`config.mk`:
```
export PLATFORM = ihp-sg13g2
export DESIGN_NAME = alu_serial_ctrl
export DESIGN_NICKNAME = d
export VERILOG_FILES = /design/src/rtl/alu_serial_ctrl.sv
export SDC_FILE = /design/constraint.sdc
export NUM_CORES = 1
export LEC_CHECK = 0
export BUFFER_PORTS_ARGS = -buffer_cell sg13g2_buf_2
export CAP_MARGIN = 20
export CORE_MARGIN = 20
export CORE_UTILIZATION = 50
export CTS_CLUSTER_DIAMETER = 50
export CTS_CLUSTER_SIZE = 4
export DETAILED_ROUTE_END_ITERATION = 7
export GPL_TIMING_DRIVEN = 0
export PLACE_DENSITY = 0.88
export SYNTH_ARGS = -nofsm -noshare
export SYNTH_HDL_FRONTEND = slang
export SYNTH_SLANG_ARGS = --single-unit
export TNS_END_PERCENT = 30
```
`constraint.sdc`:
```
create_clock -name clk -period 1.8 [get_ports clk]
set_input_delay 0 -clock clk [delete_from_list [all_inputs] [get_ports clk]]
set_output_delay 0 -clock clk [all_outputs]
set_load 0.05 [all_outputs]
```
`src/rtl/alu_serial_ctrl.sv`:
```
`default_nettype none
// ============================================================================
// Module      : alu_serial_ctrl
// Description : Bit-serial ALU. It processes one operand bit per clock, LSB
//               first, through a single full-adder slice. It covers the
//               logic ops, ADD, SUB and a signed set-less-than. Results and
//               flags hold until the next request is accepted.
// Revision    : 1.0 - initial release
// ============================================================================
module alu_serial_ctrl #(
    parameter int WIDTH = 32
) (
    input  logic             clk,
    input  logic             rst_n,
    input  logic             start_valid,
    output logic             start_ready,
    input  logic [2:0]       op,
    input  logic [WIDTH-1:0] a,
    input  logic [WIDTH-1:0] b,
    output logic             busy,
    output logic             done,
    output logic [WIDTH-1:0] result,
    output logic             zero,
    output logic             overflow,
    output logic             carry_out
);

    localparam int IW = (WIDTH > 1) ? $clog2(WIDTH) : 1;
    localparam int CW = IW + 1;
    localparam logic [CW-1:0] c_last = CW'(WIDTH - 1);

    localparam logic [1:0] c_s_idle    = 2'd0;
    localparam logic [1:0] c_s_run     = 2'd1;
    localparam logic [1:0] c_s_slt_fix = 2'd2;
    localparam logic [1:0] c_s_done    = 2'd3;

    localparam logic [2:0] c_op_and  = 3'b000;
    localparam logic [2:0] c_op_or   = 3'b001;
    localparam logic [2:0] c_op_add  = 3'b010;
    localparam logic [2:0] c_op_nand = 3'b011;
    localparam logic [2:0] c_op_nor  = 3'b100;
    localparam logic [2:0] c_op_addn = 3'b101;
    localparam logic [2:0] c_op_sub  = 3'b110;

    logic [1:0]       r_state, w_state_nxt;
    logic [CW-1:0]    r_cnt, w_cnt_nxt;
    logic             r_carry, w_carry_nxt;
    logic [WIDTH-1:0] r_a, w_a_nxt;
    logic [WIDTH-1:0] r_b, w_b_nxt;
    logic [2:0]       r_op, w_op_nxt;
    logic [WIDTH-1:0] r_result, w_result_nxt;
    logic             r_zero, w_zero_nxt;
    logic             r_ovf, w_ovf_nxt;
    logic             r_cout, w_cout_nxt;
    logic             r_cin_msb, w_cin_msb_nxt;
    logic             r_cout_msb, w_cout_msb_nxt;
    logic             r_sum_msb, w_sum_msb_nxt;

    logic [IW-1:0] w_idx;
    logic          w_accept, w_last;
    logic          w_binv, w_a_bit, w_b_bit, w_bm, w_sum, w_bit_cout, w_bit;
    logic          w_slt_bit;

    assign start_ready = (r_state == c_s_idle);
    assign busy        = (r_state == c_s_run) || (r_state == c_s_slt_fix);
    assign done        = (r_state == c_s_done);
    assign result      = r_result;
    assign zero        = r_zero;
    assign overflow    = r_ovf;
    assign carry_out   = r_cout;

    assign w_accept  = start_valid && (r_state == c_s_idle);
    assign w_last    = (r_cnt == c_last);
    assign w_idx     = r_cnt[IW-1:0];
    assign w_slt_bit = r_sum_msb ^ (r_cin_msb ^ r_cout_msb);

    // Single-bit slice: b is inverted for SUB/SLT, carry seeded with binv at accept
    always_comb begin
        w_binv     = r_op[2] & r_op[1];
        w_a_bit    = r_a[w_idx];
        w_b_bit    = r_b[w_idx];
        w_bm       = w_b_bit ^ w_binv;
        w_sum      = w_a_bit ^ w_bm ^ r_carry;
        w_bit_cout = (w_a_bit & w_bm) | ((w_a_bit ^ w_bm) & r_carry);
        case (r_op)
            c_op_and:  w_bit = w_a_bit & w_b_bit;
            c_op_or:   w_bit = w_a_bit | w_b_bit;
            c_op_nand: w_bit = ~(w_a_bit & w_b_bit);
            c_op_nor:  w_bit = ~(w_a_bit | w_b_bit);
            c_op_add, c_op_addn, c_op_sub: w_bit = w_sum;
            default:   w_bit = 1'b0;
        endcase
    end

    // Next-state and datapath update; every register holds unless its state acts on it
    always_comb begin
        w_state_nxt    = r_state;
        w_cnt_nxt      = r_cnt;
        w_carry_nxt    = r_carry;
        w_a_nxt        = r_a;
        w_b_nxt        = r_b;
        w_op_nxt       = r_op;
        w_result_nxt   = r_result;
        w_zero_nxt     = r_zero;
        w_ovf_nxt      = r_ovf;
        w_cout_nxt     = r_cout;
        w_cin_msb_nxt  = r_cin_msb;
        w_cout_msb_nxt = r_cout_msb;
        w_sum_msb_nxt  = r_sum_msb;
        case (r_state)
            c_s_idle: begin
                if (w_accept) begin
                    w_state_nxt = c_s_run;
                    w_cnt_nxt   = '0;
                    w_carry_nxt = op[2] & op[1];
                    w_a_nxt     = a;
                    w_b_nxt     = b;
                    w_op_nxt    = op;
                end
            end
            c_s_run: begin
                w_result_nxt[w_idx] = w_bit;
                w_carry_nxt         = w_bit_cout;
                w_cnt_nxt           = r_cnt + CW'(1);
                if (w_last) begin
                    w_cin_msb_nxt  = r_carry;
                    w_cout_msb_nxt = w_bit_cout;
                    w_sum_msb_nxt  = w_sum;
                    if (r_op == 3'b111) begin
                        w_state_nxt = c_s_slt_fix;
                    end else begin
                        w_state_nxt = c_s_done;
                        w_zero_nxt  = (w_result_nxt == '0);
                        w_ovf_nxt   = ((r_op == c_op_add) || (r_op == c_op_sub))
                                      && (r_carry ^ w_bit_cout);
                        w_cout_nxt  = ((r_op == c_op_add) || (r_op == c_op_addn)
                                      || (r_op == c_op_sub)) && w_bit_cout;
                    end
                end
            end
            c_s_slt_fix: begin
                // Signed less-than: sign of a-b corrected by the overflow condition
                w_result_nxt    = '0;
                w_result_nxt[0] = w_slt_bit;
                w_zero_nxt      = ~w_slt_bit;
                w_ovf_nxt       = 1'b0;
                w_cout_nxt      = 1'b0;
                w_state_nxt     = c_s_done;
            end
            default: begin
                w_state_nxt = c_s_idle;
            end
        endcase
    end

    // State and datapath registers with asynchronous active-low clear
    always_ff @(posedge clk or negedge rst_n) begin
        if (!rst_n) begin
            r_state    <= c_s_idle;
            r_cnt      <= '0;
            r_carry    <= 1'b0;
            r_a        <= '0;
            r_b        <= '0;
            r_op       <= '0;
            r_result   <= '0;
            r_zero     <= 1'b0;
            r_ovf      <= 1'b0;
            r_cout     <= 1'b0;
            r_cin_msb  <= 1'b0;
            r_cout_msb <= 1'b0;
            r_sum_msb  <= 1'b0;
        end else begin
            r_state    <= w_state_nxt;
            r_cnt      <= w_cnt_nxt;
            r_carry    <= w_carry_nxt;
            r_a        <= w_a_nxt;
            r_b        <= w_b_nxt;
            r_op       <= w_op_nxt;
            r_result   <= w_result_nxt;
            r_zero     <= w_zero_nxt;
            r_ovf      <= w_ovf_nxt;
            r_cout     <= w_cout_nxt;
            r_cin_msb  <= w_cin_msb_nxt;
            r_cout_msb <= w_cout_msb_nxt;
            r_sum_msb  <= w_sum_msb_nxt;
        end
    end

endmodule
`default_nettype wire

```
==> impl_metrics.csv, run 1 <==
group,metric,value,unit
drt,antenna_left,0,
final_layout,drive_above_1_share,0.2358,
sta,slew_viol_final,0,
place,dp_slack,-1.400,ns
logic_synthesis,synth_area,11500,sq um
final_layout,area_growth,40.02,%
clock_tree,cts.path.max_buffers,3,
logic_synthesis,netlist_instances,619,
place,gp_congestion,0.5606,
sta,drv_fanout,1,
drt,wl_metal3,13750,um
setup_path,crit_path_start_kind,"register",
final_layout,multi_input_area,5160,sq um
global_routing,grt_pass1_vias,6336,
logic_synthesis,synth_top_cell_area_share,0.4857,
power,power.total,0.01433,W
setup_path,critPathMaxFanout,8,
setup_path,required,2.04,ns
sta,fin_crit_sh,1.207,
clock_tree,cts_tree,"built",
place,hpwl,20290,um
floorplan,die_w,191.6,um
logic_synthesis,ys_ff_latch,114,
global_routing,track_usage,0.1235,
final_layout,seq_area,5588,sq um
final_layout,final_common_cell,"buf_2",
logic_synthesis,synth_comb_area_leader,"multiplexers",
logic_synthesis,synth_ff_type,"dfrbpq_1",
logic_synthesis,seq_area_frac_synth,0.4857,
drt,via_per_inst,6.942,
floorplan,die-area,36730,sq um
power,irDropWorstVdd,26.71,mV
floorplan,fp.coreArea,22290,sq um
final_layout,num_antenna_cells,0,
final_layout,stdcell_area,16100,sq um
logic_synthesis,synth-compound-area-share,0.1275,
clock_tree,clk_latency,0.37,ns
setup_path,crit_path_end_kind,"register",
logic_synthesis,synth_cell_type_count,35,
place,numPortBuffers,107,
global_routing,grt_pass1_wl,50080,um
final_layout,fin_util,0.7223,
sta,fmax,460.3,MHz
floorplan,fp.dieH,191.6,um
sta,rsz0062_at_grt,"true",
drt,vias,6477,
logic_synthesis,yosysTopAreaCell,"dfrbpq_1",
final_layout,layout_common_cells,"buf_2 (120), dfrbpq_1 (112), o21ai_1 (91)",
logic_synthesis,synth_xor_area_frac,0.006312,
floorplan,row_count,39,
drt,drtPass1Iterations,4,
floorplan,tap_cells,0,
logic_synthesis,muxShareOfSynthArea,0.1666,
global_routing,antenna_found_initial,0,
floorplan,io_pins,108,
run,max-cap-violations,0,
global_routing,grt_max_degree,17,
power,power.density,890.0,nW/um^2
sta,hold_viol,0,
logic_synthesis,ys_warn_count,1,
setup_path,critPathKind,"reg -> reg",
sta,tightest_slew,0.4153,ns
sta,worst_slack,-0.3725,ns
clock_tree,clock_sinks,114,
power,leakagePower,564.6,nW
place,placedCellCount,787,
outcome,outcome,"complete, but fails checks",
logic_synthesis,syn_area_per_cell,18.57,sq um
logic_synthesis,syn_nets,689,
floorplan,initial_utilization,0.5158,
drt,drc,0,
final_layout,stdcell_count,933,
sta,period_minus_slack,2.172,ns
place,dpl_cell_area,12910,sq um
clock_tree,ctsHtreeMaxLevel,5,
final_layout,nNetsFinal,991,
global_routing,overflow,0,
drt,wl_metal2,16810,um
drt,wl_per_cell,36.47,um
logic_synthesis,synthTopCellsByArea,"dfrbpq_1 (49%), mux2_1 (11%), o21ai_1 (7.2%)",
clock_tree,cts_buffers,49,
setup_path,cp_data_arrival_time,2.41,ns
drt,routed_wl,34030,um
clock_tree,cts.clk_slew.worst_paths,0.02,ns
final_layout,fill_cells,854,
drt,wl_metal4,3434,um
sta,skew,0.01284,ns
logic_synthesis,synth-simple-area-share,0.1449,
drt,drt_iter0_drc,475,
clock_tree,root_buffer,"buf_8",
sta,setup_viol_count_final,36,
hold_path,min-delay-path-class,"in -> reg",
outcome,violations,"max-fanout violations, negative setup slack",
sta,slew_headroom,0.8344,
Yosys cell counts, types with 7 or more instances:
| cell type | n |
|---|---|
| a21o_1 | 7 |
| a21oi_1 | 34 |
| a22oi_1 | 17 |
| buf_1 | 32 |
| buf_4 | 7 |
| dfrbpq_1 | 114 |
| inv_1 | 17 |
| mux2_1 | 72 |
| mux4_1 | 16 |
| nand2_1 | 48 |
| nand2b_1 | 16 |
| nand3_1 | 13 |
| nor2_1 | 45 |
| nor2b_1 | 9 |
| nor3_1 | 9 |
| nor4_1 | 7 |
| o21ai_1 | 91 |
| or2_1 | 9 |
per-stage QoR:
stage,hold slack [ns],TNS [ns]
2_1_floorplan,0.09701,0
3_3_place_gp,0.1913,-7.490
3_5_place_dp,0.1927,-48.28
4_1_cts,0.1662,-9.080
5_1_grt,0.1742,-14.56
6_report,0.1957,-11.12
critical path, stage by stage (launching register included):
cell      delay, ns
dfrbpq_2       0.20
buf_4          0.11
buf_4          0.12
mux4_1         0.15
mux2_1         0.14
a221oi_1       0.23
and2_1         0.15
buf_4          0.10
buf_4          0.11
nor4_1         0.06
nor4_2         0.15
and4_1         0.19
buf_8          0.11
buf_16         0.07
buf_1          0.09
o21ai_1        0.06
what timing repair did:
action | CTS | global route
pin swaps | 29 | 13
setup buffers | 12 | 3
endpoints found under the hold margin | 71 | 0
setup endpoints to repair | 64 | 62
resized for setup | 49 | 14
hold buffers | 69 | 0
path summary, 6_finish.rpt:
kind / slack [ns] / depth (start not counted) / endpoint / start
setup / recovery: -0.37 / 15 / result[6]$_DFFE_PN0P_ / r_cnt[4]$_DFFE_PN0P_
hold / removal: 0.20 / 3 / r_a[27]$_DFFE_PN0P_ / a[27]
setup reg to reg: -0.37 / 15 / result[6]$_DFFE_PN0P_ / r_cnt[4]$_DFFE_PN0P_
hold reg to reg: 0.28 / 2 / carry_out$_DFFE_PN0P_ / carry_out$_DFFE_PN0P_
max in group asynchronous: 0.56 / 6 / r_b[11]$_DFFE_PN0P_ / rst_n
min in group asynchronous: 0.36 / 3 / zero$_DFFE_PN0P_ / rst_n
registers in the layout (all words and copies together) (netlist names):
signal,count
carry_out,1
overflow,1
r_a,32
r_b,32
r_carry,1
r_cin_msb,1
r_cnt,6
r_cout_msb,1
r_op,3
r_state,2
r_sum_msb,1
result,32
zero,1
cell type report:
class,count,share of cell area
clock buffer,49,0.09343
buffer,52,0.04170
sequential,114,0.3471
inverter,18,0.006199
multi-input combinational,434,0.3205
timing repair buffer,252,0.1863
clock inverter,14,0.004733
cell families after synthesis:
family | Yosys count
buffers and inverters | 71
multiplexers | 88
AO/OA/AOI/OAI | 153
XOR/XNOR | 5
AND/OR/NAND/NOR | 188
flip-flops | 114
power breakdown:
group / switching [W] / total, W / internal [W]
clock: 0.00113 / 0.00379 / 0.00265
sequential: 0.000365 / 0.00469 / 0.00432
combinational: 0.00268 / 0.00585 / 0.00317
routing by layer:
metal | part of all wire | global-route usage
Metal5 | 0.00097 | 0
Metal4 | 0.10 | 0.02169
Metal3 | 0.40 | 0.1746
Metal2 | 0.49 | 0.3169
No activity file was read; power rests on OpenSTA's default activity.
==> inputs of run 2 (changes only) <==
- TNS_END_PERCENT: 30 -> 1
==> run 2 against run 1 <==
The flow still finishes with violations (max-fanout violations, negative setup slack); clock skew fell by 0.00094 ns; combinational power fell by 2%; worst setup slack got worse by 0.0090 ns; largest cell class unchanged.
==> impl_metrics.csv, run 2 (synthesis results as in run 1) <==
group,metric,value,unit
outcome,outcome,"complete, but fails checks",
outcome,violations,"max-fanout violations, negative setup slack",
floorplan,fp.coreArea,22290,sq um
setup_path,critPathMaxFanout,8,
clock_tree,clk_latency,0.37,ns
clock_tree,cts_buffers,49,
final_layout,final_common_cell,"buf_2",
setup_path,path_cells,"buf_4 -> buf_4 -> mux4_1 -> mux2_1 -> a221oi_1 -> and2_1 -> buf_4 -> buf_4 -> nor4_1 -> nor4_2 -> and4_1 -> buf_8 -> buf_16 -> buf_16 -> o21ai_1",
global_routing,grt_max_degree,17,
floorplan,fp.dieH,191.6,um
clock_tree,cts.path.max_buffers,3,
drt,vias,6531,
drt,via_per_inst,7.008,
floorplan,tap_cells,0,
final_layout,layout_common_cells,"buf_2 (120), dfrbpq_1 (112), o21ai_1 (91)",
clock_tree,cts.clk_slew.worst_paths,0.02,ns
sta,slew_viol_final,0,
clock_tree,cts_tree,"built",
final_layout,nNetsFinal,990,
global_routing,grt_pass1_wl,50080,um
global_routing,grt_pass1_vias,6336,
sta,fin_crit_sh,1.212,
place,numPortBuffers,107,
floorplan,io_pins,108,
floorplan,row_count,39,
drt,routed_wl,34050,um
sta,worst_slack,-0.3815,ns
setup_path,path_common_cell,"buf_4",
global_routing,overflow,0,
place,dpl_cell_area,12910,sq um
setup_path,crit_path_start_kind,"register",
final_layout,fin_util,0.7212,
setup_path,cp_data_arrival_time,2.42,ns
sta,period_minus_slack,2.181,ns
drt,drt_iter0_drc,484,
sta,tightest_slew,0.4091,ns
place,gp_congestion,0.5606,
sta,hold_viol,0,
setup_path,cpLargestDelayFamily,"buffers and inverters",
floorplan,die_w,191.6,um
final_layout,area_growth,39.81,%
hold_path,min-delay-path-class,"in -> reg",
setup_path,crit_path_end_kind,"register",
global_routing,antenna_found_initial,0,
drt,routed.top_layer,"Metal5",
setup_path,critPathKind,"reg -> reg",
drt,wl_metal2,16820,um
sta,rsz0062_at_grt,"true",
final_layout,drive_above_1_share,0.2350,
run,max-cap-violations,0,
drt,antenna_left,0,
global_routing,track_usage,0.1235,
setup_path,required,2.04,ns
drt,drc,0,
sta,fmax,458.4,MHz
power,leakagePower,565.9,nW
final_layout,num_antenna_cells,0,
drt,wl_per_cell,36.53,um
drt,wl_metal4,3387,um
place,dp_slack,-1.400,ns
setup_path,max_stage_delay,0.24,ns
drt,wl_metal3,13840,um
drt,drtPass1Iterations,4,
sta,drv_fanout,1,
place,hpwl,20290,um
final_layout,stdcell_area,16080,sq um
floorplan,initial_utilization,0.5158,
clock_tree,clock_sinks,114,
setup_path,path_buf_inv,7,
power,irDropWorstVdd,27.36,mV
floorplan,die-area,36730,sq um
clock_tree,ctsHtreeMaxLevel,5,
sta,skew,0.01191,ns
power,power.density,886.0,nW/um^2
sta,slew_headroom,0.8368,
setup_path,cp_slowest_cell,"a221oi_1",
power,power.total,0.01424,W
sta,setup_viol_count_final,36,
clock_tree,root_buffer,"buf_8",
run 2: cell count changes in the layout (fill, tap and decap cells not counted), sizes merged:
cell and delta:
buf -1
run 2: metal layers:
| layer | vias up | global-route usage |
|---|---|---|
| Metal5 | - | 0 |
| Metal3 | 434 | 0.1746 |
| Metal1 | 2931 | - |
| Metal4 | 2 | 0.02169 |
| Metal2 | 3164 | 0.3169 |
run 2: per-stage QoR:
stage	setup TNS [ns]	cells	hold slack, ns
4_1_cts	-9.080	931	0.1662
3_3_place_gp	-7.490	726	0.1913
5_1_grt	-14.39	932	0.1742
6_report	-11.47	932	0.1946
2_1_floorplan	0	619	0.09701
3_5_place_dp	-48.28	787	0.1927
run 2: path summary, 6_finish.rpt:
path | startpoint | end | slack [ns] | depth (start not counted)
max | r_cnt[4]$_DFFE_PN0P_ | result[1]$_DFFE_PN0P_ | -0.38 | 15
min | a[27] | r_a[27]$_DFFE_PN0P_ | 0.19 | 3
max reg2reg | r_cnt[4]$_DFFE_PN0P_ | result[1]$_DFFE_PN0P_ | -0.38 | 15
min reg2reg | carry_out$_DFFE_PN0P_ | carry_out$_DFFE_PN0P_ | 0.28 | 2
max in group asynchronous | rst_n | r_b[11]$_DFFE_PN0P_ | 0.56 | 6
min in group asynchronous | rst_n | zero$_DFFE_PN0P_ | 0.37 | 3
run 2: where the power goes:
part	switching, W	internal (W)
Combinational	0.00267	0.00309
Sequential	0.000369	0.00432
Clock	0.00114	0.00265
run 2: layout make-up:
type	count	area [sq um]
Sequential cell	114	5588
Clock buffer	49	1504
Timing Repair Buffer	251	2976
Fill cell	854	6214
Inverter	18	99.79
Clock inverter	14	76.20
Multi-Input combinational cell	434	5160
Buffer	52	671.3
run 2: what timing repair did:
item	in CTS	in global routing
hold buffers	69	0
setup buffers	12	2
cloned	0	0
endpoints found under the hold margin	71	0
pin swaps	29	13
resized for setup	49	14
setup endpoints to repair	64	62
run 2: worst reg2reg max path, stage by stage, from the launching register on:
cell and delay (ns):
dfrbpq_2 0.21, buf_4 0.11, buf_4 0.12, mux4_1 0.16, mux2_1 0.14, a221oi_1 0.24
and2_1 0.15, buf_4 0.10, buf_4 0.11, nor4_1 0.06, nor4_2 0.15, and4_1 0.19
buf_8 0.11, buf_16 0.08, buf_16 0.07, o21ai_1 0.07
==> inputs of run 3 (changes only) <==
- CTS_BUF_LIST: not set -> sg13g2_buf_2 sg13g2_buf_4 sg13g2_buf_8
==> run 3 against run 2 <==
The flow still finishes with violations (max-fanout violations, negative setup slack); cell count stayed put; worst setup slack better by 0.080 ns; first-iteration DRC count is 12% lower; clock skew hardly changed; maximum frequency is 3.8% higher.
==> impl_metrics.csv, run 3 (synthesis results as in run 1) <==
group,metric,value,unit
outcome,outcome,"complete, but fails checks",
outcome,violations,"max-fanout violations, negative setup slack",
drt,routed_wl,32520,um
global_routing,use_metal4,0.01752,
floorplan,initial_utilization,0.5158,
floorplan,fp.dieH,191.6,um
drt,drt_iter0_drc,427,
setup_path,path_cells,"buf_4 -> mux4_1 -> mux2_1 -> a221oi_1 -> and2_1 -> buf_4 -> buf_4 -> nor4_1 -> nor4_2 -> and4_1 -> buf_8 -> buf_16 -> buf_16 -> o21ai_1",
final_layout,drive_above_1_share,0.2361,
final_layout,fill_cells,892,
clock_tree,clk_latency,0.30,ns
sta,tightest_slew,0.4030,ns
setup_path,critPathMaxFanout,8,
hold_path,min-delay-path-class,"in -> async",
power,irDropWorstVdd,10.77,mV
sta,fmax,476.0,MHz
sta,rsz0062_at_grt,"true",
setup_path,cp_data_arrival_time,2.27,ns
sta,hold_viol,0,
place,hpwl,20290,um
drt,via_per_inst,6.781,
clock_tree,cts_tree,"built",
global_routing,use_metal3,0.1708,
floorplan,die-area,36730,sq um
floorplan,fp.coreArea,22290,sq um
drt,drtPass1Iterations,4,
power,power.total,0.01347,W
global_routing,metal2_usage,0.3022,
global_routing,grt_pass1_vias,6280,
floorplan,die_w,191.6,um
global_routing,overflow,0,
setup_path,path_common_cell,"buf_4",
sta,slew_viol_final,0,
global_routing,grt_pass1_wl,48400,um
setup_path,required,1.97,ns
power,leakagePower,573.3,nW
clock_tree,clock_sinks,114,
setup_path,crit_path_start_kind,"register",
setup_path,path_buf_inv,6,
clock_tree,cts.clk_slew.worst_paths,0.02,ns
drt,vias,6320,
drt,wl_per_cell,34.89,um
floorplan,row_count,39,
place,dp_slack,-1.400,ns
final_layout,area_growth,36.85,%
place,numPortBuffers,107,
final_layout,num_antenna_cells,0,
clock_tree,root_buffer,"buf_8",
sta,whs,0.06061,ns
sta,period_minus_slack,2.101,ns
sta,fin_crit_sh,1.167,
sta,drv_fanout,1,
drt,drc,0,
global_routing,grt-busiest-layer,"Metal2",
global_routing,grt_max_degree,17,
sta,skew,0.01206,ns
floorplan,io_pins,108,
global_routing,track_usage,0.1183,
sta,worst_slack,-0.3010,ns
sta,setup_viol_count_final,34,
power,power.density,856.3,nW/um^2
clock_tree,cts.path.max_buffers,3,
global_routing,antenna_found_initial,0,
final_layout,nNetsFinal,990,
final_layout,final_common_cell,"buf_2",
run,max-cap-violations,0,
setup_path,max_stage_delay,0.24,ns
clock_tree,cts_buffers,49,
clock_tree,ctsHtreeMaxLevel,5,
place,gp_congestion,0.5606,
sta,slew_headroom,0.8393,
drt,antenna_left,0,
setup_path,cp_slowest_cell,"mux4_1",
final_layout,layout_common_cells,"buf_2 (120), dfrbpq_1 (112), o21ai_1 (91)",
setup_path,crit_path_end_kind,"register",
setup_path,cpLargestDelayFamily,"buffers and inverters",
floorplan,tap_cells,0,
setup_path,critPathKind,"reg -> reg",
run 3: metrics by stage:
step | instances | utilization | setup TNS, ns | instance area [sq um]
floorplan | 619 | - | 0 | 11500
global placement | 726 | 0.5594 | -7.490 | 12470
detailed placement | 787 | 0.5792 | -48.28 | 12910
CTS | 931 | 0.7054 | -9.326 | 15720
global route | 932 | 0.7059 | -12.41 | 15730
finish | 932 | 0.7059 | -8.928 | 15730
run 3: power by group:
group	internal, W	switching, W	total, W
clock network	0.00201	0.00101	0.00302
logic	0.00316	0.00262	0.00578
registers	0.00432	0.000348	0.00467
total	0.00949	0.00398	0.0135
run 3: final timing paths:
path,from,slack [ns],end,cells past startpoint
setup / recovery,r_cnt[0]$_DFFE_PN0P_,-0.30,result[1]$_DFFE_PN0P_,14
hold / removal,rst_n,0.06,zero$_DFFE_PN0P_,2
setup reg to reg,r_cnt[0]$_DFFE_PN0P_,-0.30,result[1]$_DFFE_PN0P_,14
hold reg to reg,carry_out$_DFFE_PN0P_,0.28,carry_out$_DFFE_PN0P_,2
max in group asynchronous,rst_n,0.92,r_b[8]$_DFFE_PN0P_,5
min in group clk,b[20],0.26,r_b[20]$_DFFE_PN0P_,3
run 3: worst reg2reg max path: stages, from the launching register on:
cell,delay (ns)
dfrbpq_2,0.22
buf_4,0.13
mux4_1,0.24
mux2_1,0.14
a221oi_1,0.17
and2_1,0.13
buf_4,0.10
buf_4,0.11
nor4_1,0.06
nor4_2,0.15
and4_1,0.22
buf_8,0.11
buf_16,0.08
buf_16,0.07
o21ai_1,0.07
run 3: routing by layer:
layer / share of wire / up-vias / wire length [um]
Metal1: - / 2927 / -
Metal2: 0.51 / 3042 / 16460
Metal3: 0.41 / 345 / 13310
Metal4: 0.084 / 6 / 2716
Metal5: 0.0012 / - / 38
run 3: layout make-up:
| type | count | area, sq um | share of cell area |
|---|---|---|---|
| multi-input combinational | 434 | 5160 | 0.3280 |
| sequential | 114 | 5588 | 0.3552 |
| clock buffer | 49 | 1156 | 0.07345 |
| buffer | 52 | 669.5 | 0.04255 |
| clock inverter | 14 | 76.20 | 0.004843 |
| timing repair buffer | 251 | 2985 | 0.1897 |
| inverter | 18 | 99.79 | 0.006342 |
run 3: repair_timing:
action,CTS,global route
endpoints found under the setup margin,64,62
hold buffers,68,0
setup buffers,13,2
gates resized for setup,51,11
pin swaps,30,6
endpoints found under the hold margin,69,0
